==> config.mk <==
export PLATFORM = ihp-sg13g2
export DESIGN_NAME = datapath_ctrl_seq
export DESIGN_NICKNAME = d
export VERILOG_FILES = /design/src/rtl/datapath_ctrl_pkg.sv /design/src/rtl/datapath_ctrl_seq_step.sv /design/src/rtl/datapath_ctrl_seq.sv
export SDC_FILE = /design/constraint.sdc
export NUM_CORES = 1
export LEC_CHECK = 0
export BUFFER_PORTS_ARGS = -buffer_cell sg13g2_buf_2
export CAP_MARGIN = 30
export CORE_AREA = 18 18 81 84
export CTS_CLUSTER_DIAMETER = 60
export DETAILED_ROUTE_END_ITERATION = 16
export DIE_AREA = 0 0 99 102
export PLACE_DENSITY_LB_ADDON = 0.1
export REMOVE_ABC_BUFFERS = 1
export SYNTH_ARGS = -nofsm -noshare
export SYNTH_HDL_FRONTEND = slang
export SYNTH_SLANG_ARGS = --single-unit
==> constraint.sdc <==
create_clock -name clk -period 1 [get_ports clk]
set_input_delay 0.2 -clock clk [delete_from_list [all_inputs] [get_ports clk]]
set_output_delay 0.2 -clock clk [all_outputs]
set_load 0.01 [all_outputs]
==> src/rtl/datapath_ctrl_pkg.sv <==
// Shared encodings for the datapath control sequencer: opcode values and FSM state codes.
package datapath_ctrl_pkg;

  localparam logic [2:0] OPC_LOAD = 3'b000;
  localparam logic [2:0] OPC_MOVE = 3'b001;
  localparam logic [2:0] OPC_ADD  = 3'b010;
  localparam logic [2:0] OPC_XOR  = 3'b011;

  typedef logic [2:0] state_t;

  localparam state_t ST_RESET  = 3'd0;
  localparam state_t ST_WAIT   = 3'd1;
  localparam state_t ST_DECODE = 3'd2;
  localparam state_t ST_EXEC   = 3'd3;
  localparam state_t ST_TRAP   = 3'd4;

endpackage

==> src/rtl/datapath_ctrl_seq_step.sv <==
// Execute step counter for the sequencer: load-0, hold or increment, with a last-step flag.
module ctrl_step_counter #(
  parameter int STEP_W = 2
) (
  input  logic              clk,
  input  logic              reset,
  input  logic              clr,
  input  logic              inc,
  input  logic [STEP_W-1:0] last_idx,
  output logic [STEP_W-1:0] step,
  output logic              last
);

  logic [STEP_W-1:0] step_q;
  logic [STEP_W-1:0] step_d;

  always_comb begin
    step_d = step_q;
    if (clr) begin
      step_d = '0;
    end else if (inc) begin
      step_d = step_q + STEP_W'(1);
    end else begin
      step_d = step_q;
    end
  end

  always_ff @(posedge clk) begin
    if (reset) begin
      step_q <= '0;
    end else begin
      step_q <= step_d;
    end
  end

  assign step = step_q;
  assign last = (step_q == last_idx);

endmodule

==> src/rtl/datapath_ctrl_seq.sv <==
// Datapath control sequencer: accepts one instruction per handshake, decodes its opcode and
// steps through a per-opcode number of execute cycles, trapping on illegal opcodes.
module datapath_ctrl_seq
  import datapath_ctrl_pkg::*;
#(
  parameter int INSTR_W    = 25,
  parameter int OPC_LSB    = 22,
  parameter int OPC_W      = 3,
  parameter int STEP_W     = 2,
  parameter int ADD_STEPS  = 3,
  parameter int XOR_STEPS  = 3,
  parameter int LOAD_STEPS = 1,
  parameter int MOVE_STEPS = 1
) (
  input  logic               clk,
  input  logic               reset,
  input  logic               instr_valid,
  input  logic [INSTR_W-1:0] instr,
  output logic               instr_ready,
  input  logic               exec_stall,
  output logic               exec_en,
  output logic [OPC_W-1:0]   exec_op,
  output logic [STEP_W-1:0]  exec_step,
  output logic               done,
  output logic               illegal,
  output logic               busy
);

  if (ADD_STEPS < 1 || ADD_STEPS > 2**STEP_W || XOR_STEPS < 1 || XOR_STEPS > 2**STEP_W ||
      LOAD_STEPS < 1 || LOAD_STEPS > 2**STEP_W || MOVE_STEPS < 1 || MOVE_STEPS > 2**STEP_W)
  begin : g_bad_steps
    $error("datapath_ctrl_seq: every *_STEPS must lie in 1 .. 2**STEP_W");
  end

  state_t             state_q, state_d;
  logic [INSTR_W-1:0] instr_q, instr_d;
  logic [OPC_W-1:0]   op_q, op_d;
  logic [OPC_W-1:0]   opcode_s;
  logic               opc_legal_s;
  logic [STEP_W-1:0]  last_idx_s;
  logic [STEP_W-1:0]  step_s;
  logic               step_last_s;
  logic               step_clr_s;
  logic               step_inc_s;
  logic               instr_unused_s;

  assign opcode_s       = instr_q[OPC_LSB+OPC_W-1:OPC_LSB];
  assign instr_unused_s = ^instr_q;
  assign opc_legal_s    = (opcode_s == OPC_W'(OPC_LOAD)) || (opcode_s == OPC_W'(OPC_MOVE)) ||
                          (opcode_s == OPC_W'(OPC_ADD))  || (opcode_s == OPC_W'(OPC_XOR));

  always_ff @(posedge clk) begin
    if (reset) begin
      state_q <= ST_RESET;
      instr_q <= '0;
      op_q    <= '0;
    end else begin
      state_q <= state_d;
      instr_q <= instr_d;
      op_q    <= op_d;
    end
  end

  always_comb begin
    state_d = state_q;
    instr_d = instr_q;
    op_d    = op_q;
    case (state_q)
      ST_RESET:  state_d = ST_WAIT;
      ST_WAIT: begin
        if (instr_valid) begin
          instr_d = instr;
          state_d = ST_DECODE;
        end else begin
          state_d = ST_WAIT;
        end
      end
      ST_DECODE: begin
        if (opc_legal_s) begin
          op_d    = opcode_s;
          state_d = ST_EXEC;
        end else begin
          state_d = ST_TRAP;
        end
      end
      ST_EXEC: begin
        if (exec_stall) begin
          state_d = ST_EXEC;
        end else if (step_last_s) begin
          state_d = ST_WAIT;
        end else begin
          state_d = ST_EXEC;
        end
      end
      ST_TRAP:   state_d = ST_WAIT;
      default:   state_d = ST_RESET;
    endcase
  end

  // op_q only ever holds a legal opcode, so the default arm is unreachable in practice
  always_comb begin
    last_idx_s = '0;
    case (op_q)
      OPC_W'(OPC_LOAD): last_idx_s = STEP_W'(LOAD_STEPS - 1);
      OPC_W'(OPC_MOVE): last_idx_s = STEP_W'(MOVE_STEPS - 1);
      OPC_W'(OPC_ADD):  last_idx_s = STEP_W'(ADD_STEPS - 1);
      OPC_W'(OPC_XOR):  last_idx_s = STEP_W'(XOR_STEPS - 1);
      default:          last_idx_s = '0;
    endcase
  end

  assign step_clr_s = (state_q == ST_DECODE);
  assign step_inc_s = (state_q == ST_EXEC) && !exec_stall && !step_last_s;

  ctrl_step_counter #(
    .STEP_W (STEP_W)
  ) u_step (
    .clk      (clk),
    .reset    (reset),
    .clr      (step_clr_s),
    .inc      (step_inc_s),
    .last_idx (last_idx_s),
    .step     (step_s),
    .last     (step_last_s)
  );

  always_comb begin
    instr_ready = 1'b0;
    exec_en     = 1'b0;
    exec_op     = '0;
    exec_step   = '0;
    done        = 1'b0;
    illegal     = 1'b0;
    busy        = 1'b1;
    case (state_q)
      ST_RESET:  busy = 1'b1;
      ST_WAIT: begin
        instr_ready = 1'b1;
        busy        = 1'b0;
      end
      ST_DECODE: busy = 1'b1;
      ST_EXEC: begin
        exec_en   = 1'b1;
        exec_op   = op_q;
        exec_step = step_s;
        done      = step_last_s && !exec_stall;
      end
      ST_TRAP:   illegal = 1'b1;
      default:   busy = 1'b1;
    endcase
  end

endmodule

### Word-level counts from Yosys, hierarchy flattened

Index checks and enable logic that the tools add are counted.

* equal/unequal tests: 10
* add/sub/neg operators: 1
* reductions and logical operators: 15
* muxes and demuxes: 13

Operator list (number)
* 3-bit by 2-bit equality test with 1-bit output (second input constant): 6
* 3-bit one-hot mux with 4 select lines: 1
* 2-bit 2-to-1 mux: 5
* 3-bit by 1-bit equality test with 1-bit output (second input constant): 2
* 3-bit zero test: 2
* 3-bit 2-to-1 mux: 2
* 2-bit OR reduction: 3
* 1-bit 2-to-1 mux: 5
* 2-bit AND reduction: 2
* 3-bit equality test (second input constant): 1
* 1-bit logical AND: 3
* 1-bit logical OR: 3
* 2-bit by 1-bit adder with 2-bit output (second input constant): 1
* 2-bit equality test: 1
* 1-bit zero test: 2

* logic and storage cells: 43
* bits in registers: 33
* output and inout bits: 10

### Logic depth before layout (Yosys ltp)

Gate-level depths: netlist of the first run.

* depth after elaboration: 7
* mapped depth: 4
* depth with buffers taken out: 4

### By module

Synthesis of the first run repeated with hierarchy kept, for this count alone.

* cells, all modules: 75
* area, all modules: 1155.7 um2

By module, submodules not included
* datapath_ctrl_seq: sequential area each 440.9 um2, instances 1, cells each 64, area each 948.9 um2
* ctrl_step_counter: sequential area each 98.0 um2, instances 1, cells each 11, area each 206.8 um2

### Least setup slack after synthesis of the first run

OpenSTA, ideal clock, no wires.

* kind: register to output
* start point: register state_q[2]
* end point: output done
* slack: 0.096 ns
* data arrival time: 0.704 ns
* path buffers: 0
* cell stages (with the launch flop): 4
* required time: 0.800 ns
* cell sequence: dfrbpq_1 nand3b_1 nor3_1 nor2b_1

* longest elaborated chain between the ends: 2

Ends and longest elaborated chain
* start, declared: line datapath_ctrl_seq.sv:35 `state_t state_q, state_d;`
* start signal, assigned: line datapath_ctrl_seq.sv:58 `state_q <= state_d;`
* 3-bit by 2-bit equality test with 1-bit output: line datapath_ctrl_seq.sv:135 `case (state_q)`
* 1-bit 2-to-1 mux: line datapath_ctrl_seq.sv:135
* end, declared: line datapath_ctrl_seq.sv:24 `output logic done,`

No other way between the ends.

### Worst setup path after layout of the first run

* start point: register state_q[2]
* end point: output exec_op[1]

* longest elaborated chain between the ends: 2

Ends and longest elaborated chain
* 3-bit by 2-bit equality test with 1-bit output: line datapath_ctrl_seq.sv:135
* 3-bit 2-to-1 mux: line datapath_ctrl_seq.sv:135
* end, declared: line datapath_ctrl_seq.sv:22 `output logic [OPC_W-1:0] exec_op,`

No other way between the ends.

==> qor.yml, run 1 <==
timing:
  relSlewSlack_pct: 93.6
  worstMarginPinSlew_ns: 0.160
  finalSetupTns_ns: -0.182
  fmax_mhz: 958
  drv_fanout: 0
  layout_setup_ws_ns: -0.0442
  setup_viol: 6
  timing.final.max_slew_violations: 0
  fin_crit_sh_pct: 104
  rsz0062_at_grt: "true"
  hold_violations: 0
  period_minus_slack_ns: 1.04
  fin_skew_ns: 0.00705
placement:
  hpwlAfterDp_mm: 1.59
  portBuffers: 16
  gp_congestion: 0.474
  dp_slack_ns: 0.0809
synthesis:
  yosys_warnings: 1
  synthCells: 70
  synthFlopType: "dfrbpq_1"
  synthDistinctLibCells: 18
  yosysTopAreaCell: "dfrbpq_1"
  synth_seq_area_share_pct: 50.9
  ys_ff_latch: 11
  synth.most_common_cell: "dfrbpq_1"
  ys_top_cells_by_count: "dfrbpq_1, nand2b_1, inv_1, a21oi_1"
  synth_area_um2: 1060
  syn_area_per_cell_um2: 15.1
  synthTopCellsByArea: "dfrbpq_1, nand2b_1, a21oi_1"
  yosysTopAreaCellShare_pct: 50.9
floorplan:
  nWellTaps: 0
  start_util_pct: 26.4
  die-width_um: 99
  io_pins: 39
  core_um2: 4010
  num_rows: 17
  fp.dieArea_um2: 10100
  die_h_um: 102
run:
  drv_cap: 0
routing:
  routed_wl_mm: 2.12
  drt-wirelength-per-cell_um: 19.0
  route.metal4.wl_um: 2
  first_pass_iters: 3
  drc: 0
  wl_metal2_mm: 1.17
  vias: 553
  vias_per_cell: 4.94
  drt_iter0_drc: 36
  antenna_left: 0
  metal3_length_um: 955
final_layout:
  area_delta_synth_final_pct: 39.3
  drive_gt1_share_pct: 31.3
  final_nets: 142
  insertedDiodeCount: 0
  nFillCells: 281
cts:
  h-tree-depth: 1
  cts_tree: "built"
  cts.clk_slew.worst_paths_ns: 0.07
  cts.sinks: 11
  clockBufferDepth: 2
  insertion_delay_ns: 0.17
  numCtsBuffers: 3
  root_buffer: "buf_2"
setup_path:
  crit_buf_inv: 3
  setup.worst_path.class: "flop to primary output"
  critPathTopFamily: "simple AND/OR/NAND/NOR gates"
  rrSetupSlack_ns: 0.04
  crit_path_top_delay_cell: "dfrbpq_1"
  r2r-start: "state_q[1]"
  cp-start-kind: "flop"
  slowest_delay_ns: 0.19
  cp_cell_sequence: "nand3b_1 > buf_2 > inv_4 > and2_1 > buf_2"
  r2r_cells: 7
  r2r-end: "instr_q[22]"
  cp.arrival_ns: 0.84
  crit_path_end_kind: "primary output"
  crit_required_ns: 0.80
  path_max_fanout: 5
  worst_path_most_repeated_cell: "buf_2"
worst_hold_path:
  hold_depth: 3
  min_to: "instr_q[24]"
  min_from: "instr[24]"
  hold_class: "input pin to flop"
power:
  p_total_mw: 0.865
  powerDensity_nw_per_um2: 587
  leakagePower_nw: 163
  ir_worst_vdd_mv: 3.81
global_route:
  grt_pass1_vias: 575
  antenna_found_initial: 0
  grt_max_degree: 8
  grt_overflow: 0
  grt_pass1_wl_mm: 3.47
  grt.total_usage_pct: 3.26
outcome:
  outcome: "finished with violations"
  violations: "setup timing"
-- metal layers --
metal,GRT usage [%],vias up,share of wire (%)
Metal1,-,310,-
Metal2,8.27,241,55
Metal3,5.09,2,45
Metal4,0,0,0.094
Metal5,0,-,0
-- how the worst max path moves through the flow --
stage,from,end,cells past startpoint
finish,state_q[2],exec_op[1],5
global route,state_q[1],exec_op[2],4
CTS,state_q[2],exec_op[1],5
detailed placement,state_q[1],done,4
global placement,state_q[1],done,4
floorplan,state_q[2],done,3
-- kinds of logic (layout without fill, tap and decap cells) --
logic type	count (synthesis)	after routing	share of synthesized area, %
flops	11	11	50.9
compound gates	14	14	12.5
buf+inv	9	41	4.80
simple gates	33	33	28.3
other cells	1	11	0.686
xor+xnor	2	2	2.74
-- where the power goes --
| group | internal [mW] | switching (mW) |
|---|---|---|
| clock network | 0.0631 | 0.0964 |
| logic | 0.0474 | 0.0480 |
| registers | 0.606 | 0.00430 |
-- repair_timing --
| action | in CTS | in global routing |
|---|---|---|
| gates resized for setup | 5 | 11 |
| pin swaps | 2 | 5 |
| setup buffers | 4 | 3 |
| endpoints found under the setup margin | 9 | 18 |
| hold buffers | 0 | 0 |
-- per-stage QoR --
stage / instance area (um2) / instances / hold WS (ns) / util [%]
after floorplan: 1120 / 79 / 0.253 / -
final: 1470 / 112 / 0.191 / 36.7
after global routing: 1470 / 112 / 0.194 / 36.7
after global placement: 1310 / 101 / 0.282 / 32.7
after detailed placement: 1310 / 101 / 0.283 / 32.7
after CTS: 1390 / 109 / 0.181 / 34.6
-- final cells by class --
type | instances | area (um2) | share of cell area [%]
repair buffers | 29 | 287 | 19.5
inverters | 8 | 50.8 | 3.45
tie cells | 11 | 79.8 | 5.42
clock buffers | 3 | 27.2 | 1.85
multi-input cells | 49 | 481 | 32.6
flip-flops and latches | 11 | 543 | 36.8
clock inverters | 1 | 5.44 | 0.369
-- placed cells by master, fill, tap and decap left out, drive strengths merged --
cell type  instances
dfrbpq            11
nand2              6
nor2b              1
nor2               5
tiehi             11
nor3               6
a21oi              7
a221oi             1
nand3b             1
or2                1
buf               32
o21ai              6
nand2b             9
nor4               1
inv                9
xnor2              2
and2               3
-- flip-flops by register name (all words and copies together), names as in the netlist --
| signal | count |
|---|---|
| u_step.step | 2 |
| instr_q | 3 |
| state_q | 3 |
| op_q | 3 |
-- worst register-to-register path, stage by stage, from the launching register on --
cell,delay [ns]
dfrbpq_2,0.20
buf_1,0.10
nand2b_1,0.10
buf_2,0.09
nor3_2,0.12
buf_8,0.11
nand2_1,0.06
a21oi_1,0.06
Note: power is estimated with default switching activity, not from simulation.
==> run 2: changes to the inputs <==
--- a/config.mk
+++ b/config.mk
@@ -8,3 +8,2 @@
 export BUFFER_PORTS_ARGS = -buffer_cell sg13g2_buf_2
-export CAP_MARGIN = 30
 export CORE_AREA = 18 18 81 84
--- a/constraint.sdc
+++ b/constraint.sdc
@@ -3,2 +3,2 @@
 set_output_delay 0.2 -clock clk [all_outputs]
-set_load 0.01 [all_outputs]
+set_load 0.005 [all_outputs]
==> run 2 against run 1 <==
  * The flow still finishes with violations (setup timing)
  * Largest cell class unchanged
  * Critical endpoint unchanged
  * Register-to-register slack better by 0.04 ns
  * Combinational power is 13% lower
  * Flip-flop and latch count stayed put
  * Clock skew is 0.0046 ns lower
  * Cell area is 2.7% lower
  * Global-route usage is 0.25 points lower
  * Setup slack better by 0.020 ns
  * Largest power group unchanged
==> qor.yml, run 2 (synthesis results as in run 1) <==
routing:
  drt_iter0_drc: 24  # -33%
  vias_per_cell: 4.95  # +0.17%
  route.metal4.wl_um: 6  # +200%
  drt-wirelength-per-cell_um: 18.4  # -3.2%
  metal3_length_um: 920  # -3.7%
  wl_metal2_mm: 1.11  # -4.7%
  vias: 549  # -0.72%
  drc: 0  # unchanged
  first_pass_iters: 4  # +1
  antenna_left: 0  # unchanged
  routed_wl_mm: 2.04  # -4.1%
timing:
  fmax_mhz: 977  # +2.0%
  fin_skew_ns: 0.00243  # -0.00462 ns
  period_minus_slack_ns: 1.02  # -0.0202 ns
  fin_crit_sh_pct: 102  # -2.0 points
  worstMarginPinSlew_ns: 0.188  # +0.0274 ns
  rsz0062_at_grt: "true"
  setup_viol: 4  # -2
  hold_violations: 0  # unchanged
  drv_fanout: 0  # unchanged
  layout_setup_ws_ns: -0.0240  # +0.0202 ns
  holdWs_ns: 0.198  # +0.00712 ns
  relSlewSlack_pct: 92.5  # -1.1 points
  timing.final.max_slew_violations: 0  # unchanged
placement:
  placed_cell_area_um2: 1310  # unchanged
  portBuffers: 16  # unchanged
  dp.cells: 101  # unchanged
  dp_slack_ns: 0.100  # +0.0191 ns
  hpwlAfterDp_mm: 1.56  # -1.7%
  gp_congestion: 0.474  # about the same
floorplan:
  io_pins: 39  # unchanged
  num_rows: 17  # unchanged
  die-width_um: 99  # unchanged
  start_util_pct: 26.4  # unchanged
  fp.dieArea_um2: 10100  # unchanged
  die_h_um: 102  # unchanged
  core_um2: 4010  # unchanged
  nWellTaps: 0  # unchanged
run:
  drv_cap: 0  # unchanged
final_layout:
  final_nets: 141  # -0.70%
  final_common_cell: "buf_2"
  area_delta_synth_final_pct: 35.5
  fin_area_um2: 1430  # -2.7%
  nFillCells: 294  # +4.6%
  drive_gt1_share_pct: 30.6  # -0.62 points
  mostFrequentLayoutCells: "buf_2, tiehi, dfrbpq_1"
  stdcell_count: 111  # -0.89%
  insertedDiodeCount: 0  # unchanged
  reg.largest.list: "instr_q: 3 flops, op_q: 3 flops, state_q: 3 flops"
global_route:
  grt_pass1_wl_mm: 3.23  # -7.1%
  grt_overflow: 0  # unchanged
  grt.total_usage_pct: 3.01  # -0.25 points
  grt_max_degree: 8  # unchanged
  antenna_found_initial: 0  # unchanged
  grt_pass1_vias: 550  # -4.3%
cts:
  insertion_delay_ns: 0.16  # about the same
  cts.clk_slew.worst_paths_ns: 0.07  # about the same
  numCtsBuffers: 3  # unchanged
  hold_buffers: 0  # unchanged
  cts.sinks: 11  # unchanged
  h-tree-depth: 1  # unchanged
  root_buffer: "buf_2"
  clockBufferDepth: 2  # unchanged
  cts_tree: "built"
power:
  p_total_mw: 0.850  # -1.8%
  powerDensity_nw_per_um2: 593  # +0.94%
  ir_worst_vdd_mv: 6.31  # +65%
  leakagePower_nw: 161  # -1.2%
outcome:
  violations: "setup timing"
  outcome: "finished with violations"
setup_path:
  crit_required_ns: 0.80  # about the same
  cp-start-kind: "flop"
  cp.arrival_ns: 0.82  # -0.02 ns
  slowest_delay_ns: 0.19  # about the same
  cp_cell_sequence: "nand3b_1 > buf_2 > inv_4 > and2_1 > buf_2"
  crit_path_end_kind: "primary output"
  worst_path_most_repeated_cell: "buf_2"
  crit_path_top_delay_cell: "dfrbpq_1"
  path_max_fanout: 5  # unchanged
  setup.worst_path.class: "flop to primary output"
worst_hold_path:
  hold_class: "input pin to flop"
## run 2: changes by cell type in the layout (fill, tap and decap cells not counted), sizes merged
cell  before  now
buf       32   31
## run 2: worst paths after layout
path	from	to	slack [ns]	depth (start not counted)
worst max-delay path	state_q[2]	exec_op[1]	-0.02	5
worst max register to register	state_q[1]	instr_q[22]	0.08	6
worst min-delay path	reset	state_q[1]	0.20	2
worst min register to register	instr_q[23]	op_q[1]	0.30	2
## run 2: layout make-up
cell class	instances	area (um2)	share of cell area [%]
multi-input cells	49	488	34.1
repair buffers	28	240	16.7
clock inverters	1	5.44	0.380
inverters	8	50.8	3.54
tie cells	11	79.8	5.57
clock buffers	3	27.2	1.90
flip-flops and latches	11	543	37.8
## run 2: layer usage
layer / up-vias / part of all wire (%) / track usage (%)
Metal5: - / 0 / 0
Metal3: 2 / 45 / 4.91
Metal4: 0 / 0.29 / 0
Metal2: 239 / 54 / 7.38
Metal1: 308 / - / -
## run 2: timing repair
action / 4_1_cts / 5_1_grt
pin swaps: 2 / 5
setup endpoints to repair: 8 / 15
gates cloned: 0 / 0
setup buffers: 4 / 2
gates resized for setup: 5 / 9
## run 2: stage by stage
stage / TNS, ns / util [%]
2_1_floorplan: 0 / -
3_3_place_gp: 0 / 32.7
3_5_place_dp: 0 / 32.7
4_1_cts: -0.159 / 34.6
5_1_grt: -0.966 / 35.7
6_report: -0.0861 / 35.7
## run 2: power breakdown
group / internal (mW) / switching [mW]
clock network: 0.0631 / 0.0931
logic: 0.0395 / 0.0438
registers: 0.606 / 0.00413
## run 2: critical path, delay by kind of cell (launching register included)
kind	cells	cell delay, ns
and+or+nand+nor	2	0.24
buffers and inverters	3	0.22
DFF	1	0.19
